===== src/rtl/command_sender.sv =====
// Serializes one command request (opcode + payload) onto a byte stream,
// then returns the single response byte, or 8'hFF when the response times out.
module command_sender #(
  parameter int MAX_PAYLOAD_BYTES = 48,
  parameter int TIMEOUT_CYCLES    = 1024,
  localparam int LEN_W = $clog2(MAX_PAYLOAD_BYTES + 1),
  localparam int CNT_W = $clog2(TIMEOUT_CYCLES + 1)
) (
  input  logic                           clk,
  input  logic                           rstn,
  input  logic                           req_valid,
  output logic                           req_ready,
  input  logic [7:0]                     req_opcode,
  input  logic [LEN_W-1:0]               req_length,
  input  logic [8*MAX_PAYLOAD_BYTES-1:0] req_payload,
  output logic                           tx_valid,
  input  logic                           tx_ready,
  output logic [7:0]                     tx_data,
  input  logic                           rx_valid,
  output logic                           rx_ready,
  input  logic [7:0]                     rx_data,
  output logic                           resp_valid,
  input  logic                           resp_ready,
  output logic [7:0]                     resp_status,
  output logic                           resp_timeout,
  output logic [7:0]                     stray_count,
  output logic                           busy
);

  typedef enum logic [2:0] {IDLE, SEND_OP, SEND_PAYLOAD, WAIT_RESP, RESP} state_t;

  state_t           state, next_state;
  logic             alive;
  logic [LEN_W-1:0] len_q, idx, nxt_idx;
  logic [CNT_W-1:0] cnt;
  logic [7:0]       pay_q [MAX_PAYLOAD_BYTES];

  logic tx_fire, rx_fire, req_fire, resp_fire;
  logic last_tx, final_fire, resp_rx, stray_rx, timeout_hit;

  assign tx_fire    = tx_valid && tx_ready;
  assign rx_fire    = rx_valid && rx_ready;
  assign req_fire   = req_valid && req_ready;
  assign resp_fire  = resp_valid && resp_ready;
  assign nxt_idx    = idx + 1'b1;
  assign final_fire = tx_fire && last_tx;
  // A byte arriving with the final tx handshake is the response, not a stray.
  assign resp_rx    = rx_fire && (final_fire || state == WAIT_RESP);
  assign stray_rx   = rx_fire && !resp_rx && (state != WAIT_RESP) && (state != RESP);
  assign timeout_hit = (state == WAIT_RESP) && !rx_fire &&
                       (cnt == CNT_W'(TIMEOUT_CYCLES - 1));

  always_comb begin
    last_tx = 1'b0;
    if (state == SEND_OP)           last_tx = (len_q == '0);
    else if (state == SEND_PAYLOAD) last_tx = (idx == len_q - 1'b1);
  end

  always_ff @(posedge clk or negedge rstn) begin
    if (!rstn) begin
      state <= IDLE;
      alive <= 1'b0;
    end else begin
      state <= next_state;
      alive <= 1'b1;
    end
  end

  always_comb begin
    next_state = state;
    case (state)
      IDLE:         if (req_fire) next_state = SEND_OP;
      SEND_OP:      if (tx_fire) begin
                      if (!last_tx)     next_state = SEND_PAYLOAD;
                      else if (rx_fire) next_state = RESP;
                      else              next_state = WAIT_RESP;
                    end
      SEND_PAYLOAD: if (final_fire) next_state = rx_fire ? RESP : WAIT_RESP;
      WAIT_RESP:    if (rx_fire || timeout_hit) next_state = RESP;
      RESP:         if (resp_fire) next_state = IDLE;
      default:      next_state = IDLE;
    endcase
  end

  // The alive flag keeps the ready outputs low until the first edge after reset.
  always_comb begin
    req_ready  = alive && (state == IDLE);
    tx_valid   = (state == SEND_OP) || (state == SEND_PAYLOAD);
    rx_ready   = alive && (state != RESP);
    resp_valid = (state == RESP);
    busy       = (state != IDLE);
  end

  always_ff @(posedge clk) begin
    if (req_fire) begin
      for (int k = 0; k < MAX_PAYLOAD_BYTES; k++) pay_q[k] <= req_payload[8*k +: 8];
    end
  end

  always_ff @(posedge clk or negedge rstn) begin
    if (!rstn) begin
      len_q        <= '0;
      idx          <= '0;
      cnt          <= '0;
      tx_data      <= 8'h00;
      resp_status  <= 8'h00;
      resp_timeout <= 1'b0;
      stray_count  <= 8'h00;
    end else begin
      if (req_fire) begin
        len_q   <= (req_length > LEN_W'(MAX_PAYLOAD_BYTES)) ? LEN_W'(MAX_PAYLOAD_BYTES) : req_length;
        idx     <= '0;
        tx_data <= req_opcode;
      end
      // tx_data only moves on a handshake, so it holds steady under backpressure.
      if (state == SEND_OP && tx_fire && !last_tx) tx_data <= pay_q[0];
      if (state == SEND_PAYLOAD && tx_fire) begin
        idx <= nxt_idx;
        if (!last_tx) tx_data <= pay_q[nxt_idx];
      end
      if (state != WAIT_RESP) cnt <= '0;
      else if (!rx_fire)      cnt <= cnt + 1'b1;
      if (resp_rx) begin
        resp_status  <= rx_data;
        resp_timeout <= 1'b0;
      end else if (timeout_hit) begin
        resp_status  <= 8'hFF;
        resp_timeout <= 1'b1;
      end
      if (stray_rx && stray_count != 8'hFF) stray_count <= stray_count + 1'b1;
    end
  end

endmodule


===== config.mk =====
export PLATFORM = asap7
export DESIGN_NAME = command_sender
export DESIGN_NICKNAME = d
export VERILOG_FILES = /design/src/rtl/command_sender.sv
export SDC_FILE = /design/constraint.sdc
export NUM_CORES = 1
export LEC_CHECK = 0
export BUFFER_PORTS_ARGS = -buffer_cell BUFx2_ASAP7_75t_R
export CAP_MARGIN = 20
export CELL_PAD_IN_SITES_DETAIL_PLACEMENT = 1
export CELL_PAD_IN_SITES_GLOBAL_PLACEMENT = 1
export CORE_ASPECT_RATIO = 0.9
export CORE_UTILIZATION = 44
export CORNER = TC
export DETAILED_ROUTE_END_ITERATION = 10
export PLACE_DENSITY_LB_ADDON = 0.1
export SKIP_CTS_REPAIR_TIMING = 1
export SYNTH_ARGS = -nofsm -noshare
export SYNTH_HDL_FRONTEND = slang
export SYNTH_SLANG_ARGS = --single-unit

===== constraint.sdc =====
# times in ps, capacitances in fF
create_clock -name clk -period 410 [get_ports clk]
set_input_delay 61.5 -clock clk [delete_from_list [all_inputs] [get_ports clk]]
set_output_delay 61.5 -clock clk [all_outputs]
set_load 1 [all_outputs]

Yosys cells after proc, flatten, opt, wreduce, memory -nomap -nowiden
Memories as Yosys holds them, arrays and structs flattened.
Cells that the tools add are included.
W data, S select, Z words.
{"block": "word_totals", "register_bits": 52, "ramBits": 384, "out_inout_bits": 30, "memories": 1}
{"name": "pay_q", "depth": 48, "word_bits": 8, "rd": 2, "rd_ports_with_merged_regs": 0, "wr": 48, "line": "36", "text": "logic [7:0] pay_q [MAX_PAYLOAD_BYTES];"}
{"block": "classes", "add_sub_neg": 4, "order_cmp": 1, "n_eq_ne": 15, "n_mux": 25, "reduce_logical": 29}
{"op": "$mux W8", "n": 6}
{"op": "$mux W11", "n": 2}
{"op": "$mux W3", "n": 7}
{"op": "$mux W6", "n": 3}
{"op": "$logic_and A1 B1 Y1", "n": 17}
{"op": "$pmux W3 S5", "n": 1}
{"op": "$add A11 B1 Y11 const B", "n": 1}
{"op": "$eq A11 B10 Y1 const B", "n": 1}
{"op": "$add A8 B1 Y8 const B", "n": 1}
{"op": "$ne A8 B8 Y1 const B", "n": 1}
{"op": "$add A6 B1 Y6 const B", "n": 1}
{"op": "$eq A3 B2 Y1 const B", "n": 2}
{"op": "$eq A6 B6 Y1", "n": 1}
{"op": "$gt A6 B6 Y1 const B", "n": 1}
{"op": "$logic_not A6 Y1", "n": 1}
{"op": "$mux W1", "n": 6}
{"op": "$ne A2 B1 Y1 const B", "n": 3}
{"op": "$ne A2 B2 Y1 const B", "n": 3}
{"op": "$sub A6 B1 Y6 const B", "n": 1}
{"op": "$reduce_and A5 Y1", "n": 1}
{"op": "$reduce_bool A2 Y1", "n": 2}
{"op": "$eq A3 B1 Y1 const B", "n": 1}
{"op": "$eq A3 B3 Y1 const B", "n": 1}
{"op": "$logic_not A1 Y1", "n": 3}
{"op": "other kinds (5)", "n": 7}

Longest topological paths before layout
Gate-level depths: netlist (run 1).
{"block": "depth", "word_depth": 12, "ltp_mapped": 12, "mapped_depth_nobuf": 8}

Worst setup path before layout (run 1)
No wires, ideal clock.
{"block": "synth_path", "kind": "reg2reg", "startpoint": "register len_q[0]", "endpoint": "register stray_count[2]", "setup_time_ps": 28.3, "arrival_ps": 336.5, "t_required_ps": 381.7, "setup_slack_ps": 45.2, "stages_incl_launch_ff": 9, "path_buffers": 0, "path_cell_list": "DFFASRHQNx1 AND4x1 AND2x2 XNOR2x1 OR4x1 OAI21x1 AOI21x1 AND5x1 XNOR2x1"}
{"block": "synth_between", "elab_chain_cells": 12, "word_cells_on_any_way": 13}
{"item": "start: declaration", "line": "34", "text": "logic [LEN_W-1:0] len_q, idx, nxt_idx;"}
{"item": "start signal: assignment", "line": "111", "text": "len_q <= (req_length > LEN_W'(MAX_PAYLOAD_BYTES)) ? LEN_W'(MAX_PAYLOAD_BYTES) : req_length;"}
{"item": "$sub A6 B1 Y6", "line": "56", "text": "else if (state == SEND_PAYLOAD) last_tx = (idx == len_q - 1'b1);"}
{"item": "$eq A6 B6 Y1", "line": "56"}
{"item": "$mux W1", "line": "56"}
{"item": "$mux W1 (*)", "line": "55", "text": "if (state == SEND_OP) last_tx = (len_q == '0);"}
{"item": "$logic_and A1 B1 Y1 (*)", "line": "46", "text": "assign final_fire = tx_fire && last_tx;"}
{"item": "$logic_or A1 B1 Y1 (*)", "line": "48", "text": "assign resp_rx = rx_fire && (final_fire || state == WAIT_RESP);"}
{"item": "$logic_and A1 B1 Y1 (*)", "line": "48"}
{"item": "$logic_not A1 Y1 (*)", "line": "49", "text": "assign stray_rx = rx_fire && !resp_rx && (state != WAIT_RESP) && (state != RESP);"}
{"item": "$logic_and A1 B1 Y1 (*) (3 in a row)", "line": "49"}
{"item": "$logic_and A1 B1 Y1 (*)", "line": "130", "text": "if (stray_rx && stray_count != 8'hFF) stray_count <= stray_count + 1'b1;"}
{"item": "end signal: assignment", "line": "130"}
{"item": "end: declaration", "line": "26", "text": "output logic [7:0] stray_count,"}
Every way passes the cells marked *; elsewhere a longest branch is shown, timed or not.
A chain may end at the register's enable or synchronous reset.

Worst setup path after layout (run 1)
{"block": "layout_path", "startpoint": "register idx[1]", "endpoint": "register tx_data[0]"}
{"block": "layout_between", "elab_chain_cells": 8, "word_cells_on_any_way": 10}
{"item": "start: declaration", "line": "34"}
{"item": "start signal: assignment", "line": "118", "text": "idx <= nxt_idx;"}
{"item": "parallel branches: the longest is 7 deep, another holds $mem_v2 Z48 W8"}
{"item": "$mux W8 (*)", "line": "117", "text": "if (state == SEND_PAYLOAD && tx_fire) begin"}
{"item": "end signal: assignment", "line": "113", "text": "tx_data <= req_opcode;"}
{"item": "end signal: assignment", "line": "116", "text": "if (state == SEND_OP && tx_fire && !last_tx) tx_data <= pay_q[0];"}
{"item": "end signal: assignment", "line": "119", "text": "if (!last_tx) tx_data <= pay_q[nxt_idx];"}
{"item": "end: declaration", "line": "18", "text": "output logic [7:0] tx_data,"}
Every way passes the cells marked *.

==> results.md, run 1 <==
- Maximum VDD drop: 0.00722 V
- Net Sw Frac: 0.339
- Internal Power: 0.00456 W
- GRT overflow: 0
- Layout cell share with drive strength beyond 1: 0.467
- DRC: 0
- FFs w/ async S/R, synth: 0.119
- Worst relative slew slack: 0.372
- WS Path Type: reg2reg
- Clk pin slew, worst setup/hold paths: 17 ps
- Synth cell count leaders: 478 x AO21x1, 384 x DFFHQNx1, 368 x NOR2x1, 144 x BUFx2, 95 x INVx1
- Final HPWL DP: 6520 um
- CTS max path bufs: 3
- Synthesis-to-layout area growth: 30.5%
- Inserted Clock Buffers: 24
- Adder-Cell Fraction of Synth Area: 0
- Number of vias per cell: 7.35
- Drt wl/cell: 2.82 um
- Nets: 3550
- Simple logic cell fraction of the synthesized area: 0.194
- Reg-to-Reg End: tx_data[0]
- Slew Viols, Final: 0
- Xor-xnor portion of the synthesized cell area: 0.0124
- Crit end category: flop
- CP startpoint: idx[1]
- Synth area leader: DFFHQNx1
- RR Startpoint: idx[1]
- # setup viols final: 0
- Initial Util: 0.446
- Worst-Margin Slew: 201 ps
- CP max FO: 56
- Initial DRC count: 634
- CTS tree: built
- M4 Use GR: 0.0321
- Seq/Total Area, Yosys: 0.455
- Tcrit/Tclk final: 0.994
- Flop pwr share: 0.413
- CP Data Arrival Time: 481 ps
- Startpoint types: flop
- Crit path to: tx_data[0]
- Register-to-Register Setup Slack: 2 ps
- Distinct cells, synth: 45
- Die ar.: 765 sq um
- Clock net sink count: 436
- First-pass GRT wire length: 12200 um
- Required time of the critical path: 483 ps
- Antenna diode count: 0
- Min-Delay Path Class: in2reg
- Largest net degree at the start of global routing: 122
- Syn Area/Cell: 0.135 sq um
- Complex-gate fraction of the synthesized area: 0.278
- Post-synthesis register bit count: 436
- Clock Latency Late Sink: 99 ps
- Proportion of power drawn by combinational gates: 0.451
- Leakage: 318 nW
- Core area: 649 sq um
- Number of global-route vias before repair: 20885
- Root Buffer: BUFx8
- Final worst slack: 2.31 ps
- Clock share of power: 0.136
- M2 Usage GRT: 0.297
- Clock Skew: 11.4 ps
- WL final: 9510 um
- Hold_ws: -12.4 ps
- Total Routing Usage GR: 0.127
- Final number of hold-violating endpoints: 28
- Setup TNS Final: 0 ps
- PwrDens: 18300 mW/mm^2
- GPL Wtd Cong: 0.601
- Post-DRT Antenna Nets: 0
- Total number of vias: 24803
- GR peak layer: M2
- Post-Syn Instances: 2143
- CTS HTree Levels: 1
- Die height: 26.3 um
- Port-buffer cells: 441
- M3 Usage GRT: 0.259
- Post-synth top area share: 0.387
- # rows: 89
- Synth area leaders: DFFHQNx1 39%, AO21x1 14%, NOR2x1 11%
- DIE WIDTH: 29.0 um
- Min Clock Period, post-route: 408 ps
- Maximum clock frequency: 2.45 GHz
- Status: finished with violations
- IO Pins: 442
- Max capacitance violation total: 0
- YS warnings: 17
- Net Switching: 0.00234 W
- Setup repair after global routing missed its margin: true
- Top FF cell, synth: DFFHQNx1
- Largest family of logic cells by synthesized area: compound AO/OA/AOI/OAI gates
- Top-count cell post-synth: AO21x1
- Mapped Area: 290 sq um
- Violated checks: hold timing
- 1st-pass router iterations: 4
- Worst reg2reg path depth: 9
- Place WS: 15.6 ps
-- worst min path at each step --
stage                      from        endpoint  cells past startpoint
2_1_floorplan              rstn           alive                      0
3_3_place_gp       resp_timeout    resp_timeout                      1
3_5_place_dp       resp_timeout    resp_timeout                      1
4_1_cts              rx_data[4]  resp_status[4]                      3
5_1_grt        req_payload[208]    pay_q[26][0]                      2
6_report       req_payload[208]    pay_q[26][0]                      2
-- power by group through the flow --
stage	clock [W]	sequential (W)	combinational [W]
after global routing	0.000975	0.00288	0.00324
after global placement	0	0.00289	0.00294
after CTS	0.000939	0.00284	0.00298
after floorplan	0	0.00278	0.00252
after detailed placement	0	0.00288	0.00297
final	0.000938	0.00285	0.00311
-- registers in the layout, indices dropped and copies added (netlist names) --
register      count
pay_q           384
cnt              11
resp_status       8
stray_count       8
tx_data           8
idx               6
len_q             6
state             3
alive             1
resp_timeout      1
-- cell usage in the layout, fill, tap and decap left out, types with 3 or more instances in the layout --
cell type and n:
AO221x1 13, NOR2x1 368, OAI22x1 6, AND4x1 4, OA222x2 20, AND3x1 23, XNOR2x2 13, INVx1 93
AOI211x1 7, OAI21x1 11, BUFx16f 22, BUFx2 1006, NAND2x1 63, XNOR2x1 4, OA21x2 67, BUFx8 3
OA22x2 41, BUFx6f 27, XOR2x2 5, BUFx4f 4, INVx2 3, DFFHQNx1 384, AO21x1 478, BUFx3 49
OR4x1 12, OA33x2 3, DFFASRHQNx1 52, BUFx10 7, TIEHIx1 53, OR3x1 49, OA211x2 80, AO22x1 10
AOI21x1 21, OR2x2 24, AO32x1 23, AND2x2 82
-- area by class of cell --
cell class	instances	area [sq um]
inverter	96	4.24
tap	223	6.50
sequential	436	132
multi-input combinational	1442	141
clock inverter	4	0.554
timing repair buffer	1085	82.4
fill	4851	271
clock buffer	35	9.48
tie	53	2.32
-- critical path, cell delays in order (launching register included) --
cell	delay (ps)
DFFASRHQNx1	77
BUFx6f	33
BUFx10	31
AND2x2	46
AO21x1	26
OA211x2	33
OR3x1	36
AOI21x1	13
AO221x1	29
AND4x1	29
-- metal layers --
layer  up-vias  wire length [um]
M7           -                 0
M6           0                 0
M5           2               466
M2       13693              3430
M3        1462              4810
M1        9301                 -
M4         345               806
-- logic make-up (layout without fill, tap and decap cells) --
kind of cell / count (synthesis) / after routing
AO/OA/AOI/OAI: 785 / 785
AND/OR/NAND/NOR: 635 / 635
flip-flops: 436 / 436
buffers and inverters: 264 / 1220
XOR/XNOR: 22 / 22
other: 1 / 53
-- per-stage QoR --
step / instances / utilization / power [W] / instance area, sq um
2_1_floorplan: 2195 / - / 0.00530 / 292
3_3_place_gp: 2772 / 0.504 / 0.00583 / 327
3_5_place_dp: 2772 / 0.504 / 0.00585 / 327
4_1_cts: 2811 / 0.519 / 0.00676 / 337
5_1_grt: 3374 / 0.582 / 0.00709 / 378
6_report: 3374 / 0.582 / 0.00690 / 378
(Power assumes the default switching activity.)
==> run 2, diff against run 1 <==
Settings changed: CORE_ASPECT_RATIO 0.9 to 0.6.
Clock period 410 ps to 450 ps, I/O delays scaled along.
==> run 2 against run 1 <==
Effect of this change:
- the flow finishes with violations (slew limit)
- non-clock buffer count is 230 lower
- combinational power fell by 12%
- clock skew increased by 1.9 ps
- global-route usage is 0.17 points lower
- via count fell by 5.4%
- utilization shrank 3.2 points
- critical path type unchanged
==> results.md, run 2 (synthesis gave the netlist of run 1 again) <==
- DRC: 0 (unchanged)
- Crit end category: flop
- Min-Delay Path Class: in2reg
- 1st-pass router iterations: 4 (unchanged)
- Total number of vias: 23460 (-5.4%)
- CP startpoint: idx[1]
- Startpoint types: flop
- Core area: 651 sq um (+0.40%)
- PwrDens: 17200 mW/mm^2 (-5.7%)
- Leakage: 298 nW (-6.3%)
- Slew Viols, Final: 83 (+83)
- DIE WIDTH: 35.1 um (+21%)
- Total Power: 0.00618 W (-10%)
- Status: finished with violations
- Maximum clock frequency: 2.27 GHz (-7.6%)
- GPL Wtd Cong: 0.596 (-0.77%)
- Die ar.: 768 sq um (+0.43%)
- Tcrit/Tclk final: 0.981 (-0.0137)
- Root Buffer: BUFx8
- Total Routing Usage GR: 0.126 (-0.00171)
- Layout cell share with drive strength beyond 1: 0.425 (-0.0418)
- Max reg flops: 384 (unchanged)
- Crit path to: tx_data[6]
- Port-buffer cells: 441 (unchanged)
- Violated checks: slew limit
- Synthesis-to-layout area growth: 23.9%
- Nets: 3319 (-6.5%)
- Antenna diode count: 0 (unchanged)
- Clock net sink count: 436 (unchanged)
- Biggest register: pay_q
- Most common cell after layout, fill and taps aside: BUFx2
- CTS max path bufs: 3 (unchanged)
- # rows: 73 (-18%)
- WL final: 8870 um (-6.7%)
- Initial DRC count: 779 (+23%)
- First-pass GRT wire length: 12000 um (-1.5%)
- GRT overflow: 0 (unchanged)
- Number of global-route vias before repair: 20642 (-1.2%)
- Number of vias per cell: 7.56 (+2.8%)
- Min Clock Period, post-route: 441 ps (+33.6 ps)
- Required time of the critical path: 529 ps (+45 ps)
- Post-DRT Antenna Nets: 0 (unchanged)
- Worst-Margin Slew: 406 ps (+205 ps)
- Final HPWL DP: 6310 um (-3.2%)
- Max capacitance violation total: 0 (unchanged)
- Utilization of the core after routing: 0.551 (-0.0317)
- Setup TNS Final: 0 ps (unchanged)
- Register-to-Register Setup Slack: 9 ps (+6 ps)
- Reg-to-Reg End: tx_data[6]
- Drt wl/cell: 2.86 um (+1.4%)
- CTS HTree Levels: 1 (unchanged)
- Inserted Clock Buffers: 23 (-4.2%)
- Die height: 21.9 um (-17%)
- IO Pins: 442 (unchanged)
- Clock Skew: 13.3 ps (+1.89 ps)
- Initial Util: 0.445 (-0.00176)
- CTS tree: built
- Final instance area: 359 sq um (-5.1%)
- Largest net degree at the start of global routing: 178 (+46%)
- Clk pin slew, worst setup/hold paths: 19 ps (+2 ps)
- Worst reg2reg path depth: 10 (+1)
- Setup repair after global routing missed its margin: false
- # setup viols final: 0 (unchanged)
- Maximum VDD drop: 0.00505 V (-30%)
- CP max FO: 54 (-3.6%)
- Clock Latency Late Sink: 100 ps (about the same)
- Final number of hold-violating endpoints: 0 (-100%)
- Top flop regs: pay_q x384, cnt x11
- Placed cell area: 322 sq um (-1.4%)
- Hold_ws: 4.27 ps (+16.6 ps)
- WS Path Type: reg2reg
- Most frequent cells in the layout: 817 x BUFx2, 478 x AO21x1, 384 x DFFHQNx1, 368 x NOR2x1, 93 x INVx1
- Worst relative slew slack: -0.269 (-0.641)
- RR Startpoint: idx[1]
- CP Data Arrival Time: 520 ps (+39 ps)
run 2: changes by cell type in the layout (fill, tap and decap cells not counted):
cell and delta:
BUFx2 -189, BUFx3 -24, BUFx6f -10, BUFx16f -2, BUFx24 +2, INVx3 -2, BUFx10 -1, BUFx4f -1
CKINVDCx8 -1, INVx4 -1
run 2: metrics by stage:
| stage | cells | setup WS [ps] |
|---|---|---|
| global route | 3105 | 3.05 |
| detailed placement | 2698 | 32.6 |
| floorplan | 2195 | 85.2 |
| finish | 3105 | 8.69 |
| global placement | 2698 | 37.2 |
| CTS | 2738 | 31.8 |
run 2: worst min path at each step:
stage	start	to	slack, ps	cells after the start
6_report	req_payload[1]	pay_q[0][1]	4	3
3_3_place_gp	stray_count[7]	stray_count[7]	59	1
5_1_grt	req_length[1]	len_q[1]	0.1	3
4_1_cts	rx_data[2]	resp_status[2]	-20	3
3_5_place_dp	stray_count[7]	stray_count[7]	61	1
2_1_floorplan	rstn	alive	46	0
run 2: cell type report:
type,count,area (sq um)
inverter,96,4.24
clock buffer,40,9.67
tap,183,5.34
fill,4661,293
timing repair buffer,855,64.8
sequential,436,132
tie,53,2.32
multi-input combinational,1442,141
run 2: worst max-delay path, cell delays in order (launching register included):
cell	delay (ps)
DFFASRHQNx1	71
BUFx10	39
NOR3x1	59
NOR2x1	52
BUFx3	42
OA211x2	42
AO21x1	24
OAI22x1	12
OA211x2	30
NOR2x1	14
AOI21x1	12
run 2: routing by layer:
| metal | vias to the layer above | wire (um) | global-route usage |
|---|---|---|---|
| M3 | 1390 | 4290 | 0.249 |
| M4 | 368 | 766 | 0.0366 |
| M1 | 8839 | - | - |
| M2 | 12863 | 3410 | 0.295 |
| M5 | 0 | 405 | 0.0327 |
| M7 | - | 0 | 0 |
| M6 | 0 | 0 | 0 |
run 2: power breakdown:
group,internal [W],switching (W),total [W]
Clock,0.000444,0.000398,0.000842
Combinational,0.00149,0.00125,0.00274
Sequential,0.00215,0.000443,0.00260
